==> config.mk <==
export PLATFORM = ihp-sg13g2
export DESIGN_NAME = ldm_stm_sequencer
export DESIGN_NICKNAME = d
export VERILOG_FILES = /design/src/rtl/ldm_stm_sequencer_pkg.sv /design/src/rtl/ldm_stm_sequencer_lowest_set_bit_enc.sv /design/src/rtl/ldm_stm_sequencer.sv
export SDC_FILE = /design/constraint.sdc
export NUM_CORES = 1
export LEC_CHECK = 0
export BUFFER_PORTS_ARGS = -buffer_cell sg13g2_buf_2
export CAP_MARGIN = 10
export CELL_PAD_IN_SITES_DETAIL_PLACEMENT = 1
export CELL_PAD_IN_SITES_GLOBAL_PLACEMENT = 1
export CORE_MARGIN = 25
export CORE_UTILIZATION = 30
export DETAILED_ROUTE_END_ITERATION = 8
export PLACE_DENSITY_LB_ADDON = 0.25
export SLEW_MARGIN = 15
export SYNTH_ARGS = -nofsm -noshare
export SYNTH_HDL_FRONTEND = slang
export SYNTH_HIERARCHICAL = 1
export SYNTH_SLANG_ARGS = --single-unit
==> constraint.sdc <==
create_clock -name clk_i -period 5.87 [get_ports clk_i]
set_input_delay 0.587 -clock clk_i [delete_from_list [all_inputs] [get_ports clk_i]]
set_output_delay 0.587 -clock clk_i [all_outputs]
set_load 0.01 [all_outputs]
==> src/rtl/ldm_stm_sequencer_pkg.sv <==
// Shared types and constants for the LDM/STM multi-register transfer sequencer.
package ldm_stm_sequencer_pkg;

  // Sequencer FSM states
  typedef enum logic [2:0] {
    StIdle,
    StSetup,
    StAddr,
    StXfer,
    StWb,
    StDone,
    StErr
  } state_e;

  // Addressing mode 4, encoded as {p_bit, u_bit}
  typedef enum logic [1:0] {
    ModeDa = 2'b00,
    ModeIa = 2'b01,
    ModeDb = 2'b10,
    ModeIb = 2'b11
  } mode_e;

  localparam int unsigned DefaultWordBytes = 4;

endpackage

==> src/rtl/ldm_stm_sequencer_lowest_set_bit_enc.sv <==
// Priority encoder: index of the lowest set bit of a vector, plus an any-bit-set flag.
module ldm_stm_sequencer_lowest_set_bit_enc #(
  parameter int unsigned Width = 16,
  localparam int unsigned IdxW = (Width > 1) ? $clog2(Width) : 1
) (
  input  logic [Width-1:0] vec_i,
  output logic [IdxW-1:0]  idx_o,
  output logic             any_o
);

  // Scan from the top down so the lowest set bit is the last one written
  always_comb begin
    idx_o = '0;
    any_o = 1'b0;
    for (int i = int'(Width) - 1; i >= 0; i--) begin
      if (vec_i[i]) begin
        idx_o = IdxW'(i);
        any_o = 1'b1;
      end
    end
  end

endmodule

==> src/rtl/ldm_stm_sequencer.sv <==
// LDM/STM sequencer: walks a register list, driving MAR/MDR/RF strobes with a MOC
// handshake, optional base writeback, and a MOC timeout that aborts the transfer.
module ldm_stm_sequencer
  import ldm_stm_sequencer_pkg::*;
#(
  parameter int unsigned NUM_REGS    = 16,
  parameter int unsigned ADDR_W      = 32,
  parameter int unsigned WORD_BYTES  = DefaultWordBytes,
  parameter int unsigned MOC_TIMEOUT = 15,
  localparam int unsigned RW = (NUM_REGS > 1) ? $clog2(NUM_REGS) : 1
) (
  input  logic                clk_i,
  input  logic                rst_ni,
  input  logic                start_i,
  input  logic                p_bit_i,
  input  logic                u_bit_i,
  input  logic                w_bit_i,
  input  logic                l_bit_i,
  input  logic [RW-1:0]       rn_idx_i,
  input  logic [NUM_REGS-1:0] reg_list_i,
  input  logic [ADDR_W-1:0]   base_addr_i,
  input  logic                moc_i,
  output logic                busy_o,
  output logic                done_o,
  output logic                error_o,
  output logic                mar_ld_o,
  output logic [ADDR_W-1:0]   mar_addr_o,
  output logic                mdr_ld_o,
  output logic                mov_o,
  output logic                r_w_o,
  output logic [RW-1:0]       rf_sel_o,
  output logic                rf_ld_o,
  output logic                wb_ld_o,
  output logic [ADDR_W-1:0]   wb_value_o
);

  localparam int unsigned CW = RW + 1;
  localparam int unsigned TW = $clog2(MOC_TIMEOUT + 1);

  function automatic logic [CW-1:0] popcount(input logic [NUM_REGS-1:0] v);
    logic [CW-1:0] c;
    c = '0;
    for (int i = 0; i < int'(NUM_REGS); i++) c = c + CW'(v[i]);
    return c;
  endfunction

  state_e              state_q;
  mode_e               mode_q;
  logic                l_q, wb_en_q;
  logic [NUM_REGS-1:0] list_q;
  logic [ADDR_W-1:0]   base_q, addr_q;
  logic [TW-1:0]       cnt_q;

  logic                busy_q, done_q, error_q, mar_ld_q, mdr_ld_q, mov_q, r_w_q, wb_ld_q;
  logic [ADDR_W-1:0]   mar_addr_q, wb_value_q;
  logic [RW-1:0]       rf_sel_q;

  logic [ADDR_W-1:0]   stride, span, start_addr, wb_calc, next_addr;
  logic [NUM_REGS-1:0] list_rest, enc_in;
  logic [RW-1:0]       enc_idx;
  logic                enc_any;

  // Start address and writeback value by mode; remaining list after the current transfer
  always_comb begin
    stride     = ADDR_W'(WORD_BYTES);
    span       = ADDR_W'(popcount(list_q)) * stride;
    start_addr = base_q;
    case (mode_q)
      ModeIa:  start_addr = base_q;
      ModeIb:  start_addr = base_q + stride;
      ModeDa:  start_addr = base_q - span + stride;
      ModeDb:  start_addr = base_q - span;
      default: start_addr = base_q;
    endcase
    wb_calc   = mode_q[0] ? base_q + span : base_q - span;
    next_addr = addr_q + stride;
    // rf_sel is always the lowest set bit, so x & (x-1) clears exactly that one
    list_rest = list_q & (list_q - NUM_REGS'(1));
    enc_in    = (state_q == StXfer) ? list_rest : list_q;
  end

  ldm_stm_sequencer_lowest_set_bit_enc #(
    .Width (NUM_REGS)
  ) u_lsb_enc (
    .vec_i (enc_in),
    .idx_o (enc_idx),
    .any_o (enc_any)
  );

  // Sequencer FSM with registered strobes
  always_ff @(posedge clk_i or negedge rst_ni) begin
    if (!rst_ni) begin
      state_q    <= StIdle;
      mode_q     <= ModeDa;
      l_q        <= 1'b0;
      wb_en_q    <= 1'b0;
      list_q     <= '0;
      base_q     <= '0;
      addr_q     <= '0;
      cnt_q      <= '0;
      busy_q     <= 1'b0;
      done_q     <= 1'b0;
      error_q    <= 1'b0;
      mar_ld_q   <= 1'b0;
      mar_addr_q <= '0;
      mdr_ld_q   <= 1'b0;
      mov_q      <= 1'b0;
      r_w_q      <= 1'b0;
      rf_sel_q   <= '0;
      wb_ld_q    <= 1'b0;
      wb_value_q <= '0;
    end else begin
      done_q   <= 1'b0;
      error_q  <= 1'b0;
      mar_ld_q <= 1'b0;
      mdr_ld_q <= 1'b0;
      wb_ld_q  <= 1'b0;
      unique case (state_q)
        StIdle: begin
          if (start_i) begin
            mode_q  <= mode_e'({p_bit_i, u_bit_i});
            l_q     <= l_bit_i;
            // A load that includes the base register keeps the loaded value
            wb_en_q <= w_bit_i & ~(l_bit_i & reg_list_i[rn_idx_i]);
            list_q  <= reg_list_i;
            base_q  <= base_addr_i;
            busy_q  <= 1'b1;
            state_q <= StSetup;
          end
        end
        StSetup: begin
          wb_value_q <= wb_calc;
          addr_q     <= start_addr;
          if (!enc_any) begin
            done_q  <= 1'b1;
            state_q <= StDone;
          end else begin
            mar_ld_q   <= 1'b1;
            mar_addr_q <= start_addr;
            rf_sel_q   <= enc_idx;
            mdr_ld_q   <= ~l_q;
            state_q    <= StAddr;
          end
        end
        StAddr: begin
          mov_q   <= 1'b1;
          r_w_q   <= l_q;
          cnt_q   <= '0;
          state_q <= StXfer;
        end
        StXfer: begin
          if (moc_i) begin
            list_q <= list_rest;
            addr_q <= next_addr;
            cnt_q  <= '0;
            mov_q  <= 1'b0;
            r_w_q  <= 1'b0;
            if (enc_any) begin
              mar_ld_q   <= 1'b1;
              mar_addr_q <= next_addr;
              rf_sel_q   <= enc_idx;
              mdr_ld_q   <= ~l_q;
              state_q    <= StAddr;
            end else if (wb_en_q) begin
              wb_ld_q <= 1'b1;
              state_q <= StWb;
            end else begin
              done_q  <= 1'b1;
              state_q <= StDone;
            end
          end else if (cnt_q == TW'(MOC_TIMEOUT - 1)) begin
            mov_q   <= 1'b0;
            r_w_q   <= 1'b0;
            error_q <= 1'b1;
            state_q <= StErr;
          end else begin
            cnt_q <= cnt_q + TW'(1);
          end
        end
        StWb: begin
          done_q  <= 1'b1;
          state_q <= StDone;
        end
        StDone, StErr: begin
          busy_q  <= 1'b0;
          state_q <= StIdle;
        end
        default: state_q <= StIdle;
      endcase
    end
  end

  assign busy_o     = busy_q;
  assign done_o     = done_q;
  assign error_o    = error_q;
  assign mar_ld_o   = mar_ld_q;
  assign mar_addr_o = mar_addr_q;
  assign mdr_ld_o   = mdr_ld_q;
  assign mov_o      = mov_q;
  assign r_w_o      = r_w_q;
  assign rf_sel_o   = rf_sel_q;
  assign wb_ld_o    = wb_ld_q;
  assign wb_value_o = wb_value_q;
  // Load data is written back in the same cycle the memory completes
  assign rf_ld_o    = (state_q == StXfer) & l_q & moc_i;

endmodule

==> ihp-sg13g2_excerpts/config.mk <==
# Some lines of ihp-sg13g2/config.mk
# A value set with ?= is a default, which the design's own settings replace.
export DONT_USE_CELLS += \
sg13g2_lgcp_1 \
sg13g2_sighold \
sg13g2_slgcp_1 \
sg13g2_dfrbp_2
export IO_PLACER_V ?= Metal2
export IO_PLACER_H ?= Metal3
export CORE_MARGIN ?= 17.5
export PLACE_DENSITY ?= 0.65
export MIN_ROUTING_LAYER    ?= Metal2
export MAX_ROUTING_LAYER    ?= Metal5
==> ihp-sg13g2_excerpts/tech.lef <==
# Some lines of ihp-sg13g2/lef/sg13g2_tech.lef
LAYER Metal1
  TYPE ROUTING ;
  DIRECTION HORIZONTAL ;
  PITCH 0.42 ;
  WIDTH 0.16 ;
END Metal1
LAYER Metal2
  TYPE ROUTING ;
  DIRECTION VERTICAL ;
  PITCH 0.48 ;
  WIDTH 0.20 ;
END Metal2
LAYER Metal3
  TYPE ROUTING ;
  DIRECTION HORIZONTAL ;
  PITCH 0.42 ;
  WIDTH 0.20 ;
END Metal3
LAYER Metal4
  TYPE ROUTING ;
  DIRECTION VERTICAL ;
  PITCH 0.48 ;
  WIDTH 0.20 ;
END Metal4
LAYER Metal5
  TYPE ROUTING ;
  DIRECTION HORIZONTAL ;
  PITCH 0.42 ;
  WIDTH 0.20 ;
END Metal5
# Some lines of ihp-sg13g2/lef/sg13g2_stdcell.lef
SITE CoreSite
  CLASS CORE ;
  SIZE 0.48 BY 3.78 ;
END CoreSite
==> ihp-sg13g2_excerpts/setRC.tcl <==
# Some lines of ihp-sg13g2/setRC.tcl
# kohm/um and pF/um, for estimates until the routed wires are extracted.
set_layer_rc -layer Metal2 -resistance 2.53519E-03 -capacitance 1.69121E-04
set_layer_rc -layer Metal3 -resistance 1.54329E-03 -capacitance 1.82832E-04
set_layer_rc -layer Metal4 -resistance 6.31424E-04 -capacitance 1.66454E-04
set_layer_rc -layer Metal5 -resistance 6.84051E-04 -capacitance 8.57431E-05
set_wire_rc -signal -resistance 2.07259E-03 -capacitance 1.73072E-04
set_wire_rc -clock -resistance 2.48603E-03 -capacitance 1.44812E-04
==> ihp-sg13g2_excerpts/cells.lib <==
/* Parts of the Liberty data used for synthesis and timing (excerpt, values as in the source).
   Cells: for some kinds of gate, the type with the most total area after synthesis (run 1). Some
   cells of the worst setup path after synthesis (run 1) are included. Delay tables are given for
   some arcs of that path. Of an arc's conditions, only those that set its delay on the path are
   kept. Other cells, attributes and tables are omitted. */
/* ihp-sg13g2/lib/sg13g2_stdcell_typ_1p20V_25C.lib */
library (sg13g2_stdcell_typ_1p20V_25C) {
  delay_model : table_lookup;
  capacitive_load_unit (1,pf);
  leakage_power_unit : "1pW";
  time_unit : "1ns";
  voltage_unit : "1V";
  nom_temperature : 25;
  nom_voltage : 1.2;
  operating_conditions (sg13g2_stdcell_typ_1p20V_25C) {
    process : 1;
    temperature : 25;
    voltage : 1.2;
  }
  lu_table_template (TIMING_DELAY_7x7ds1) {
    variable_1 : input_net_transition;
    variable_2 : total_output_net_capacitance;
  }
  cell (sg13g2_a22oi_1) {
    area : 10.8486;
    pin (Y) {
      direction : "output";
      function : "!((A1*A2)+(B1*B2))";
      timing () {
        related_pin : "A2";
        timing_sense : negative_unate;
        timing_type : combinational;
        when : "(A1 * B1)";
        cell_rise (TIMING_DELAY_7x7ds1) {
          index_1 ("0.0186, 0.0966, 0.174, 0.3294, 0.6408, 1.263, 2.5074");
          index_2 ("0.001, 0.0234, 0.039, 0.0648, 0.108, 0.18, 0.3");
          values ( \
            "0.0613914, 0.19217, 0.281642, 0.430346, 0.678371, 1.09188, 1.78201", \
            "0.0914372, 0.225951, 0.315976, 0.46448, 0.713476, 1.12657, 1.81727", \
            "0.110246, 0.254308, 0.345001, 0.493732, 0.742196, 1.15669, 1.84546", \
            "0.135567, 0.304329, 0.400462, 0.552075, 0.801306, 1.21529, 1.90483", \
            "0.166234, 0.383976, 0.495571, 0.660718, 0.918833, 1.33579, 2.02576", \
            "0.19977, 0.497113, 0.636707, 0.833165, 1.12242, 1.56313, 2.26241", \
            "0.24372, 0.647254, 0.836079, 1.09066, 1.4424, 1.95054, 2.70573" \
          );
        }
      }
    }
    pin (A1) {
      direction : "input";
      capacitance : 0.00310361;
    }
    pin (A2) {
      direction : "input";
      capacitance : 0.00309569;
    }
    pin (B1) {
      direction : "input";
      capacitance : 0.00303787;
    }
    pin (B2) {
      direction : "input";
      capacitance : 0.00301539;
    }
  }
  cell (sg13g2_buf_1) {
    area : 7.2576;
    cell_leakage_power : 110.317;
    pin (X) {
      direction : "output";
      function : "A";
    }
    pin (A) {
      direction : "input";
      capacitance : 0.00226339;
    }
  }
  cell (sg13g2_dfrbpq_1) {
    area : 48.9888;
    cell_leakage_power : 510.516;
    pin (Q) {
      direction : "output";
      function : "IQ";
      timing () {
        related_pin : "CLK";
        timing_sense : non_unate;
        timing_type : rising_edge;
        cell_fall (TIMING_DELAY_7x7ds1) {
          index_1 ("0.0186, 0.0966, 0.174, 0.3294, 0.6408, 1.263, 2.5074");
          index_2 ("0.001, 0.0234, 0.039, 0.0648, 0.108, 0.18, 0.3");
          values ( \
            "0.154285, 0.209118, 0.243731, 0.300859, 0.396453, 0.555453, 0.820278", \
            "0.191894, 0.246853, 0.281603, 0.338701, 0.434144, 0.593605, 0.857955", \
            "0.217177, 0.272107, 0.306819, 0.363899, 0.459339, 0.618299, 0.883161", \
            "0.253708, 0.308658, 0.343414, 0.400468, 0.495945, 0.654813, 0.919667", \
            "0.304544, 0.359502, 0.394272, 0.451322, 0.546755, 0.705678, 0.97054", \
            "0.373717, 0.428682, 0.463415, 0.520528, 0.615938, 0.774976, 1.03977", \
            "0.460282, 0.51517, 0.549932, 0.607023, 0.702482, 0.861511, 1.12629" \
          );
        }
      }
    }
    pin (CLK) {
      direction : "input";
      capacitance : 0.00276968;
    }
    pin (D) {
      direction : "input";
      capacitance : 0.00141962;
    }
    pin (RESET_B) {
      direction : "input";
      capacitance : 0.00508666;
    }
    ff (IQ,IQN) {
      clear : "RESET_B'";
      clocked_on : "CLK";
      next_state : "D";
    }
  }
  cell (sg13g2_nand2_1) {
    area : 7.2576;
    cell_leakage_power : 81.2456;
    pin (Y) {
      direction : "output";
      function : "!(A*B)";
    }
    pin (A) {
      direction : "input";
      capacitance : 0.00288593;
    }
    pin (B) {
      direction : "input";
      capacitance : 0.00297812;
    }
  }
  cell (sg13g2_o21ai_1) {
    area : 9.072;
    cell_leakage_power : 126.64;
    pin (Y) {
      direction : "output";
      function : "!((A1+A2)*B1)";
    }
    pin (A1) {
      direction : "input";
      capacitance : 0.00337155;
    }
    pin (A2) {
      direction : "input";
      capacitance : 0.0033406;
    }
    pin (B1) {
      direction : "input";
      capacitance : 0.00320963;
    }
  }
  cell (sg13g2_or4_1) {
    area : 14.5152;
    pin (X) {
      direction : "output";
      function : "(A+B+C+D)";
      timing () {
        related_pin : "B";
        timing_sense : positive_unate;
        timing_type : combinational;
        cell_fall (TIMING_DELAY_7x7ds1) {
          index_1 ("0.0186, 0.0966, 0.174, 0.3294, 0.6408, 1.263, 2.5074");
          index_2 ("0.001, 0.0234, 0.039, 0.0648, 0.108, 0.18, 0.3");
          values ( \
            "0.181325, 0.268258, 0.309495, 0.371542, 0.469797, 0.630878, 0.897487", \
            "0.207851, 0.294941, 0.336359, 0.39829, 0.496781, 0.65741, 0.924235", \
            "0.227657, 0.315357, 0.35701, 0.419156, 0.517663, 0.678368, 0.945088", \
            "0.258387, 0.349032, 0.391333, 0.45422, 0.553224, 0.714335, 0.981001", \
            "0.302247, 0.398725, 0.442148, 0.507058, 0.606433, 0.768389, 1.03559", \
            "0.357029, 0.466293, 0.512459, 0.57855, 0.680087, 0.842298, 1.10993", \
            "0.432133, 0.563084, 0.615348, 0.686853, 0.790873, 0.955316, 1.22272" \
          );
        }
      }
    }
    pin (A) {
      direction : "input";
      capacitance : 0.00258785;
    }
    pin (B) {
      direction : "input";
      capacitance : 0.00249715;
    }
    pin (C) {
      direction : "input";
      capacitance : 0.00246439;
    }
    pin (D) {
      direction : "input";
      capacitance : 0.00238229;
    }
  }
  cell (sg13g2_xnor2_1) {
    area : 14.5152;
    cell_leakage_power : 194.767;
    pin (Y) {
      direction : "output";
      function : "!(A^B)";
    }
    pin (A) {
      direction : "input";
      capacitance : 0.00562179;
    }
    pin (B) {
      direction : "input";
      capacitance : 0.00508831;
    }
  }
}
## The excerpt's cells in the synthesized netlist (run 1)

Instances and area:

| cell type | number | area (sq um) |
|---|---|---|
| dfrbpq_1 | 167 | 8,181.1 |
| o21ai_1 | 186 | 1,687.4 |
| buf_1 | 185 | 1,342.7 |
| nand2_1 | 185 | 1,342.7 |
| xnor2_1 | 88 | 1,277.3 |
| a22oi_1 | 38 | 412.2 |
| or4_1 | 5 | 72.6 |
| types not in the excerpt (31) | 871 | 9,353.2 |
| total | 1,725 | 23,669.2 |

## Cell delays on the worst setup path before layout (run 1)

Ideal clock, no wire load.

- Path kind: register to register
- Launch clock arrival: 0.0000 ns

Arc by arc:

| cell type | timing arc | edge in and out | input slew (ns) | fanout | load (pF) | arc delay (ns) |
|---|---|---|---|---|---|---|
| dfrbpq_1 | CLK to Q | rise to fall | 0.0000 | 1 | 0.0084 | 0.1635 |
| buf_8 | A to X | fall to fall | 0.0358 | 8 | 0.0254 | 0.0798 |
| xnor2_1 | B to Y | fall to fall | 0.0256 | 1 | 0.0051 | 0.0914 |
| xnor2_1 | B to Y | fall to fall | 0.0514 | 1 | 0.0084 | 0.1160 |
| buf_8 | A to X | fall to fall | 0.0707 | 8 | 0.0280 | 0.0975 |
| o21ai_1 | A1 to Y | fall to rise | 0.0277 | 1 | 0.0039 | 0.0902 |
| buf_4 | A to X | rise to rise | 0.0857 | 4 | 0.0124 | 0.1162 |
| a221oi_1 | B2 to Y | rise to fall | 0.0326 | 2 | 0.0061 | 0.0771 |
| nor4_1 | A to Y | fall to rise | 0.0841 | 1 | 0.0051 | 0.1862 |
| xnor2_1 | B to Y | rise to fall | 0.1537 | 1 | 0.0084 | 0.1181 |
| buf_8 | A to X | fall to fall | 0.0736 | 8 | 0.0287 | 0.0991 |
| a21o_2 | A1 to X | fall to fall | 0.0280 | 1 | 0.0084 | 0.1322 |
| [... 4 more ...] | n/a | n/a | n/a | n/a | n/a | n/a |
| a22oi_1 | A2 to Y | fall to rise | 0.0710 | 1 | 0.0027 | 0.0915 |
| buf_2 | A to X | rise to rise | 0.0671 | 6 | 0.0175 | 0.1048 |
| nand4_1 | B to Y | rise to fall | 0.0486 | 3 | 0.0122 | 0.1717 |
| mux2_1 | S to X | fall to rise | 0.1747 | 1 | 0.0027 | 0.1749 |
| buf_2 | A to X | rise to rise | 0.0325 | 9 | 0.0256 | 0.1004 |
| and3_2 | C to X | rise to rise | 0.0631 | 1 | 0.0087 | 0.1571 |
| buf_8 | A to X | rise to rise | 0.0451 | 4 | 0.0181 | 0.0754 |
| nand3_1 | B to Y | rise to fall | 0.0238 | 1 | 0.0036 | 0.0705 |
| buf_4 | A to X | fall to fall | 0.0662 | 5 | 0.0185 | 0.0976 |
| mux2_1 | S to X | fall to fall | 0.0306 | 1 | 0.0025 | 0.1172 |
| or4_1 | B to X | fall to fall | 0.0343 | 2 | 0.0062 | 0.2070 |
| a221oi_1 | A2 to Y | fall to rise | 0.0524 | 1 | 0.0014 | 0.1354 |

- Arrival time: 3.2513 ns
- Data required time: 5.7309 ns
- Setup slack: 2.4796 ns

==> results of run 1 <==
through the flow:
stage               hold WS [ns]  setup slack, ns
floorplan                  0.257             2.48
finish                     0.278             1.16
global placement           0.272             1.44
global route               0.293            0.691
CTS                        0.283             1.21
detailed placement         0.276             1.26
flip-flops by register name (all words and copies together) (netlist names), 2 cells and up:
register and flops:
mar_addr_o 32, state_q 3, mode_q 2, base_q 32, rf_sel_o 4, cnt_q 4
list_q 16, wb_value_o 32, addr_q 32
metal layers:
layer / wire length, um / share of wire (%) / global-route usage [%]
Metal5: 21 / 0.032 / 0
Metal4: 981 / 1.5 / 0.0195
Metal3: 31700 / 48 / 13.8
Metal2: 33700 / 51 / 18.3
cells by family after synthesis:
logic type      Yosys count
simple gates            719
xor+xnor                109
mux                      65
compound gates          380
buf+inv                 285
flops                   167
worst max-delay path, delay by kind of cell, from the launching register on:
family / cells / cell delay [ns]
AND/OR/NAND/NOR: 5 / 1.29
AO/OA/AOI/OAI: 5 / 1.26
XOR/XNOR: 5 / 1.11
multiplexers: 2 / 0.47
flip-flops: 1 / 0.26
buffers and inverters: 1 / 0.15
cell type report:
| cell class | count | share of cell area [%] |
|---|---|---|
| multi-input combinational | 1273 | 50.4 |
| sequential | 167 | 31.3 |
| timing repair buffer | 278 | 8.68 |
| clock buffer | 49 | 8.51 |
| inverter | 47 | 0.979 |
| clock inverter | 7 | 0.146 |
how the worst max path moves through the flow:
stage / start / to / cells after the start
3_3_place_gp: list_q[9]$_DFFE_PN0P_ / mar_addr_o[15]$_DFFE_PN0P_ / 17
5_1_grt: state_q[1]$_DFFE_PN0P_ / mar_addr_o[17]$_DFFE_PN0P_ / 24
4_1_cts: list_q[9]$_DFFE_PN0P_ / addr_q[29]$_DFFE_PN0P_ / 18
3_5_place_dp: list_q[9]$_DFFE_PN0P_ / addr_q[29]$_DFFE_PN0P_ / 18
6_report: list_q[9]$_DFFE_PN0P_ / addr_q[29]$_DFFE_PN0P_ / 18
2_1_floorplan: list_q[9]$_DFFE_PN0P_ / addr_q[30]$_DFFE_PN0P_ / 27
placed cells by master, fill, tap and decap left out, types with 6 or more instances in the layout:
master / instances
mux2_1: 58
a21oi_1: 88
and3_1: 14
nor2_1: 124
xnor2_1: 88
a22oi_1: 38
buf_16: 49
nand2_1: 185
buf_1: 141
or2_1: 14
and4_1: 19
a21o_1: 35
nand4_1: 39
nand2b_1: 23
and3_2: 6
nand3b_1: 8
buf_2: 137
o21ai_1: 186
a221oi_1: 29
nor2_2: 6
mux4_1: 7
or3_1: 9
dfrbpq_1: 167
nor2b_1: 26
nor4_1: 25
xor2_1: 21
nand3_1: 74
inv_1: 54
nor3_1: 83
and2_1: 50
==> metrics.md, run 1 <==
| Metric | Value |
|---|---|
| Status | finished with violations |
| Failing checks | fanout limit |
| Post-CTS Setup Bufs | 0 |
| Post-synthesis cell count | 1725 |
| Worst Path Max Fanout | 8 |
| Drt pass-1 iters | 5 |
| Hold crit path type | reg2reg |
| Crit-path cells | xnor2_1 -> xnor2_1 -> o21ai_1 -> a221oi_1 -> nor4_1 -> xnor2_1 -> xor2_1 -> o21ai_1 -> nand2_1 -> a22oi_1 -> nand4_1 -> mux2_1 -> buf_1 -> and4_1 -> nand4_1 -> mux2_1 -> xnor2_1 -> a221oi_1 |
| Yosys top cell by area | dfrbpq_1 |
| Net count, final | 1876 |
| Sequential Area | 8180 sq um |
| Xor and xnor area share after synthesis | around 6.7% |
| Fin. max-slew vios | 0 |
| Area taken by multi-input logic gates | 13200 sq um |
| Period utilisation layout | 80.2% |
| Largest family of logic cells by synthesized area | simple AND/OR/NAND/NOR gates |
| Clock Root Buffer | buf_16 |
| Placement Cell Area | ~24000 sq um |
| Initial antenna violation count | 0 |
| Syn avg cell area | roughly 14 sq um |
| Hold path start | mar_addr_o[31]$_DFFE_PN0P_ |
| Compound-Gate Fraction of Synth Area | 16.1% |
| Syn Nets | 1785 |
| Count leader, synth | o21ai_1 |
| I/O pins | 137 |
| Chip height | 331 um |
| # Max-Cap Violations | 0 |
| CP max stage delay | 0.43 ns |
| Crit path launch type | register |
| Worst slew margin | 68.3% |
| Row cnt | 73 |
| Drt initial violations | 646 |
| Ys flop type | dfrbpq_1 |
| Layout cell share with drive strength beyond 1 | 11.6% |
| CP Class | reg2reg |
| Clock tree buffer depth | 3 |
| Final Util | 33.8% |
| Avg WL per Cell | 36.5 um |
| Max-fanout violation count | 1 |
| Clock Latency Late Sink | 0.31 ns |
| Die width | 331 um |
| Most area-consuming cells after synthesis | dfrbpq_1 (35%), o21ai_1 (7.1%), buf_1 (5.7%), nand2_1 (5.7%), xnor2_1 (5.4%) |
| Post-DP HPWL | 53800 um |
| First-pass GRT wire length | between 90000 and 100000 um |
| Area Overhead vs Synth | 10.3% |
| Fillcell total | roughly 5600 |
| #FFs+latches synth | 167 |
| Most frequent CP cell | xnor2_1 |
| Number of diodes | 0 |
| H-tree lvl count | 5 |
| Simple-gate share of the synthesized area | around 27% |
| Yosys cell types | 38 |
| CP max stage cell | nand4_1 |
| CTS tree | built |
| Sequential area share after synthesis | 34.6% |
| RSZ-0062 raised after global routing | no |
| Slew of the pin with the lowest slew margin | 0.796 ns |
| Sink Count | around 170 |
| TritonCTS Buffers | 49 |
| DRC violations left | 0 |
| IO buf count | approximately 140 |
| # resized after CTS | 0 |
| Initial Util | 30.6% |
| Clock Skews | 0.0186 ns |
| Placed Instances | 1765 |
| Largest net degree at the start of global routing | 17 |
| Worst-path clk slew | 0.02 ns |
| Crit path required time | around 6.0 ns |
| Worst r2r dst | addr_q[29]$_DFFE_PN0P_ |
| Grt total ovfl | 0 |
| Via count | 12400 |
| Post-Layout Cell Count | 1821 |
| Critical path arrival | 4.86 ns |
| Total negative slack | 0 ns |
| Final instance area | 26100 sq um |
| Worst Setup End Kind | register |
| Tapcells | 0 |
| Post-synthesis mux area share | 5.57% |
| Post-layout min period | 4.71 ns |
| Reg2Reg Launch Point | list_q[9]$_DFFE_PN0P_ |
| Die area | 109000 sq um |
| Final setup vio count | 0 |
| Hold violation count in the final report | 0 |
| Antenna Nets Post-Route | 0 |
| Post-Syn Area | 23700 sq um |
| Tot GR Track Use | 7.94% |
| Synth top cells by count | o21ai_1 (186), buf_1 (185), nand2_1 (185), dfrbpq_1 (167), nor2_1 (124) |
| R2R Setup Slk | 1.16 ns |
| Core Box Area | 77400 sq um |
| Worst hold stages | 2 |
| Yosys top cell area share | 34.6% |
| Worst R2R Path Depth | 18 |
| Vias in the first global route | 13400 |
| Global placement routability congestion | between 0.5 and 0.6 |
| Hold EP | mar_addr_o[31]$_DFFE_PN0P_ |
| Cts-stage hold buffer count | 0 |
| Fmax | between 200 and 250 MHz |
| Final wirelength | between 60000 and 70000 um |
| Via/cell ratio | 6.79 |
| Yosys warns | 4 |
Power of run 1 is left out: the tool's default activity adds up to more than one toggle a clock period on the data nets, which glitch-free logic cannot reach.
==> run 2, diff against run 1 <==
==> constraint.sdc (replaced) <==
create_clock -name clk_i -period 4.4 [get_ports clk_i]
set_input_delay 0.44 -clock clk_i [delete_from_list [all_inputs] [get_ports clk_i]]
set_output_delay 0.44 -clock clk_i [all_outputs]
set_load 0.01 [all_outputs]
==> run 2 against run 1 <==
Core utilization is 0.38 points higher. Clock skew fell by 0.0062 ns. Highest routed layer is now Metal4. Die area unchanged. Critical endpoint is now addr_q[19]$_DFFE_PN0P_. The run still ends with fanout limit unresolved. Clock-buffer cell count did not move. Worst setup slack lost 0.82 ns. Fmax is 16% higher. Sequential share of layout area down 0.35 points. Register-to-register slack got worse by 0.82 ns.
==> metrics.md, run 2 (synthesis results as in run 1) <==
| Metric | Value |
|---|---|
| Final setup vio count | 0 |
| Area Overhead vs Synth | 11.6% |
| Minimum hold slack | between 0.2 and 0.3 ns |
| CP Class | reg2reg |
| Final wirelength | 67400 um |
| CP max stage cell | nor4_1 |
| Core Box Area | roughly 77000 sq um |
| Avg WL per Cell | 36.3 um |
| Die width | 331 um |
| Max-fanout violation count | 1 |
| Number of diodes | 0 |
| Slew of the pin with the lowest slew margin | 0.919 ns |
| Worst-path clk slew | roughly 0.02 ns |
| Crit path required time | 4.58 ns |
| Area taken by multi-input logic gates | 13200 sq um |
| Drt initial violations | 720 |
| First-pass GRT wire length | 99800 um |
| Reg2Reg Launch Point | list_q[0]$_DFFE_PN0P_ |
| Critical path arrival | roughly 4.2 ns |
| Chip height | between 300 and 400 um |
| Die area | 109000 sq um |
| Via count | 12600 |
| Row cnt | between 70 and 80 |
| Layer with the highest usage | Metal2 |
| Clock Skews | about 0.012 ns |
| TritonCTS Buffers | between 40 and 50 |
| Hold violation count in the final report | 0 |
| Worst slew margin | 63.4% |
| I/O pins | 137 |
| Post-DP HPWL | 54500 um |
| Crit path launch type | register |
| Fmax | between 200 and 250 MHz |
| Largest net degree at the start of global routing | 17 |
| Antenna Nets Post-Route | 0 |
| Period utilisation layout | 92.2% |
| Final Util | 34.2% |
| GRT Metal2 Usage | 18.8% |
| Tapcells | 0 |
| Worst hold stages | 2 |
| Post-layout min period | 4.06 ns |
| Crit path from | list_q[0]$_DFFE_PN0P_ |
| Clock tree buffer depth | 3 |
| IO buf count | around 140 |
| Final setup margin | 0.341 ns |
| Initial antenna violation count | 0 |
| GRT Metal3 Usage | 13.6% |
| Cts-stage hold buffer count | 0 |
| Worst Setup End Kind | register |
| DRC violations left | 0 |
| Hold path start | mar_addr_o[31]$_DFFE_PN0P_ |
| Crit-path cells | xnor2_1 -> xnor2_1 -> o21ai_1 -> a221oi_1 -> nor4_1 -> xnor2_1 -> buf_8 -> xor2_1 -> buf_1 -> nand2_1 -> a221oi_1 -> or3_1 -> nor4_1 -> a21o_1 -> and4_1 -> buf_1 -> nand3_1 -> a221oi_1 -> or4_1 -> nand3_1 |
| Fillcell total | 5650 |
| Net count, final | 1910 |
| Final instance area | around 26000 sq um |
| Initial Util | 30.6% |
| CTS tree | built |
| Grt total ovfl | 0 |
| Hold crit path type | reg2reg |
| Drt pass-1 iters | 4 |
| Placement Cell Area | ~24000 sq um |
| Place WS | 0.102 ns |
| Worst r2r dst | addr_q[19]$_DFFE_PN0P_ |
| Via/cell ratio | 6.82 |
| Fin. max-slew vios | 0 |
| Commonest non-fill, non-tap cells in the layout | o21ai_1 (186), nand2_1 (185), dfrbpq_1 (167), buf_1 (167), buf_2 (143) |
| # Max-Cap Violations | 0 |
| Worst Path Max Fanout | 8 |
| R2R Setup Slk | about 0.34 ns |
| Clock Latency Late Sink | about 0.31 ns |
| Layout cell share with drive strength beyond 1 | between 10% and 20% |
| Failing checks | fanout limit |
| Clock Root Buffer | buf_16 |
| Global placement routability congestion | 0.517 |
| Worst R2R Path Depth | 20 |
| Commonest non-fill, non-tap cell in the layout | o21ai_1 |
| H-tree lvl count | 5 |
| Hold EP | mar_addr_o[31]$_DFFE_PN0P_ |
| Status | finished with violations |
| Sink Count | 167 |
| Tot GR Track Use | 7.97% |
| Vias in the first global route | 13400 |
| CP max stage delay | 0.37 ns |
| Sequential Area | 8180 sq um |
| Grt Metal4 use | 0% |
## run 2: layout make-up
| type | instances | area share, % |
|---|---|---|
| Multi-Input combinational cell | 1273 | 49.9 |
| Sequential cell | 167 | 31.0 |
| Timing Repair Buffer | 312 | 9.64 |
| Clock buffer | 49 | 8.41 |
| Inverter | 47 | 0.968 |
| Clock inverter | 7 | 0.144 |
## run 2: stage by stage
stage,std cells,TNS (ns)
after CTS,1843,0
after floorplan,1725,0
after global placement,1787,0
after detailed placement,1787,0
after global routing,1855,-0.00326
final,1855,0
## run 2: worst max-delay path, delay by kind of cell, from the launching register on
family / cells / cell delay [ns]
AND/OR/NAND/NOR: 8 / 1.58
AO/OA/AOI/OAI: 5 / 1.06
XOR/XNOR: 4 / 0.62
buffers and inverters: 3 / 0.44
flip-flops: 1 / 0.24
## run 2: worst max path at each step
stage,end,slack [ns],cells past startpoint
finish,addr_q[19]$_DFFE_PN0P_,0.34,20
global route,addr_q[13]$_DFFE_PN0P_,-0.003,22
CTS,addr_q[8]$_DFFE_PN0P_,0.1,19
detailed placement,addr_q[8]$_DFFE_PN0P_,0.10,19
global placement,addr_q[13]$_DFFE_PN0P_,0.33,19
floorplan,addr_q[30]$_DFFE_PN0P_,1.01,27
## run 2: per-layer routing
layer   wire length [um]  share of wire (%)  vias up
Metal1                 -                  -     6310
Metal2             34200                 51     6074
Metal3             31700                 47      259
Metal4              1540                2.3        0
Metal5                 0                  0        -
## run 2: timing repair
item	in CTS	in global routing
hold endpoints to repair	0	0
gates resized for setup	0	3
setup buffers	0	12
setup endpoints to repair	0	60
Power of run 2 is left out for the same reason.
==> run 3, diff against run 2 <==
--- a/config.mk
+++ b/config.mk
@@ -10,9 +10,9 @@
 export CELL_PAD_IN_SITES_DETAIL_PLACEMENT = 1
 export CELL_PAD_IN_SITES_GLOBAL_PLACEMENT = 1
 export CORE_MARGIN = 25
-export CORE_UTILIZATION = 30
+export CORE_UTILIZATION = 40
 export DETAILED_ROUTE_END_ITERATION = 8
-export PLACE_DENSITY_LB_ADDON = 0.25
+export PLACE_DENSITY = 0.72
 export SLEW_MARGIN = 15
 export SYNTH_ARGS = -nofsm -noshare
 export SYNTH_HDL_FRONTEND = slang
==> run 3 against run 2 <==
The run still ends with fanout limit unresolved. Worst setup slack worse by 0.064 ns. Clock-buffer cell count unchanged. Cell area down 3.0%. Via count up 1.5%. First-iteration DRC count up 16%. Global-route usage up 1.6 points. Non-clock buffer count down 10. Die area down 21%. Cell count down 0.54%. Core utilization up 10 points. Flip-flop and latch count unchanged. Hold slack worse by 0.055 ns.
==> metrics.md, run 3 (synthesis results as in run 1) <==
| Metric | Value |
|---|---|
| Status | finished with violations |
| Failing checks | fanout limit |
| Place WS | 0.0793 ns |
| Vias in the first global route | 13100 |
| Hold EP | base_q[4]$_DFFE_PN0P_ |
| Final wirelength | roughly 63000 um |
| Cts-stage hold buffer count | 0 |
| R2R Setup Slk | 0.28 ns |
| Worst Setup End Kind | register |
| DRC violations left | 0 |
| TritonCTS Buffers | 49 |
| Worst R2R Path Depth | 20 |
| Crit path required time | 4.65 ns |
| First-pass GRT wire length | 95800 um |
| WL Metal4 | 2600 um |
| Hold path start | base_addr_i[4] |
| Clock Skews | approximately 0.011 ns |
| Initial antenna violation count | 0 |
| Critical path arrival | 4.38 ns |
| Number of diodes | 0 |
| Global placement routability congestion | 0.508 |
| Die width | 293 um |
| Net count, final | 1900 |
| Area Overhead vs Synth | 8.30% |
| Commonest non-fill, non-tap cells in the layout | o21ai_1 (186), nand2_1 (184), dfrbpq_1 (167) |
| Fin. max-slew vios | 0 |
| Post-layout min period | around 4.1 ns |
| Hold violation count in the final report | 0 |
| Worst r2r dst | mar_addr_o[19]$_DFFE_PN0P_ |
| Drt initial violations | 834 |
| Avg WL per Cell | ~34 um |
| Slew of the pin with the lowest slew margin | 0.538 ns |
| Clock Latency Late Sink | 0.38 ns |
| Row cnt | 63 |
| Grt total ovfl | 0 |
| Drt pass-1 iters | 5 |
| Final setup margin | 0.278 ns |
| IO buf count | 136 |
| Largest net degree at the start of global routing | 17 |
| Chip height | 293 um |
| Sink Count | ~170 |
| Via count | 12800 |
| Final instance area | about 26000 sq um |
| Minimum hold slack | 0.226 ns |
| H-tree lvl count | 5 |
| Initial Util | 41.0% |
| Core Box Area | slightly below 60000 sq um |
| Placement Cell Area | 24000 sq um |
| Final setup vio count | 0 |
| CP Class | reg2reg |
| DRT Metal2 WL | 32100 um |
| Worst slew margin | 78.5% |
| Worst Path Max Fanout | 8 |
| Die area | about 86000 sq um |
| Post-DP HPWL | approximately 51000 um |
| Max-fanout violation count | 1 |
| Antenna Nets Post-Route | 0 |
| Worst hold stages | 3 |
| Metal3 routed WL | 28700 um |
| Commonest non-fill, non-tap cell in the layout | o21ai_1 |
| Tapcells | 0 |
| Layout cell share with drive strength beyond 1 | 11.9% |
| Via/cell ratio | 6.95 |
| Reg2Reg Launch Point | list_q[1]$_DFFE_PN0P_ |
| I/O pins | ~140 |
| Period utilisation layout | between 90% and 100% |
| Tot GR Track Use | under 10% |
| Fillcell total | 4168 |
| Clock Root Buffer | buf_8 |
| # Max-Cap Violations | 0 |
| CTS tree | built |
| Hold crit path type | in2reg |
| Final Util | about 44% |
| Clock tree buffer depth | 3 |
| Fmax | 243 MHz |
| Crit path from | list_q[1]$_DFFE_PN0P_ |
| Crit path launch type | register |
| Worst-path clk slew | approximately 0.030 ns |
run 3: cell types whose count changed in the layout (fill, tap and decap cells not counted), sizes merged:
cell  previous run  this run
buf            361       351
run 3: layout make-up:
class                      instances  area [sq um]  share of cell area, %
multi-input combinational       1273         13200                   51.4
clock inverter                     7          38.1                  0.149
sequential                       167          8180                   31.9
timing repair buffer             302          2480                   9.67
clock buffer                      49          1500                   5.87
inverter                          47           256                  0.998
run 3: critical path, stage by stage, from the launching register on:
cell	delay [ns]
dfrbpq_1	0.26
xnor2_1	0.19
xnor2_1	0.18
o21ai_1	0.24
a221oi_1	0.16
nor4_1	0.22
xnor2_1	0.16
buf_8	0.12
xor2_1	0.13
buf_1	0.16
nand2_1	0.23
a221oi_1	0.27
or3_1	0.22
nor4_2	0.10
o21ai_1	0.25
and3_2	0.25
buf_1	0.18
nand4_1	0.21
mux2_1	0.17
or4_1	0.21
o21ai_1	0.07
run 3: how the worst max path moves through the flow:
stage,cells past startpoint,endpoint
after floorplan,27,addr_q[30]$_DFFE_PN0P_
after global routing,21,mar_addr_o[19]$_DFFE_PN0P_
after CTS,18,addr_q[19]$_DFFE_PN0P_
final,20,mar_addr_o[19]$_DFFE_PN0P_
after detailed placement,18,addr_q[19]$_DFFE_PN0P_
after global placement,17,addr_q[19]$_DFFE_PN0P_
run 3: stage by stage:
step | setup TNS [ns] | instances
final | 0 | 1845
after detailed placement | 0 | 1781
after global placement | 0 | 1781
after floorplan | 0 | 1725
after global routing | -0.0129 | 1845
after CTS | 0 | 1837
run 3: what timing repair did:
action | CTS | global route
setup buffers | 0 | 8
gates resized for setup | 0 | 4
endpoints found under the setup margin | 0 | 61
run 3: layer usage:
| layer | part of all wire (%) | up-vias | GRT usage, % |
|---|---|---|---|
| Metal4 | 4.1 | 2 | 0.231 |
| Metal2 | 51 | 6186 | 23.4 |
| Metal1 | - | 6291 | - |
| Metal5 | 0.036 | - | 0 |
| Metal3 | 45 | 351 | 15.5 |
Power of run 3 is left out for the same reason.
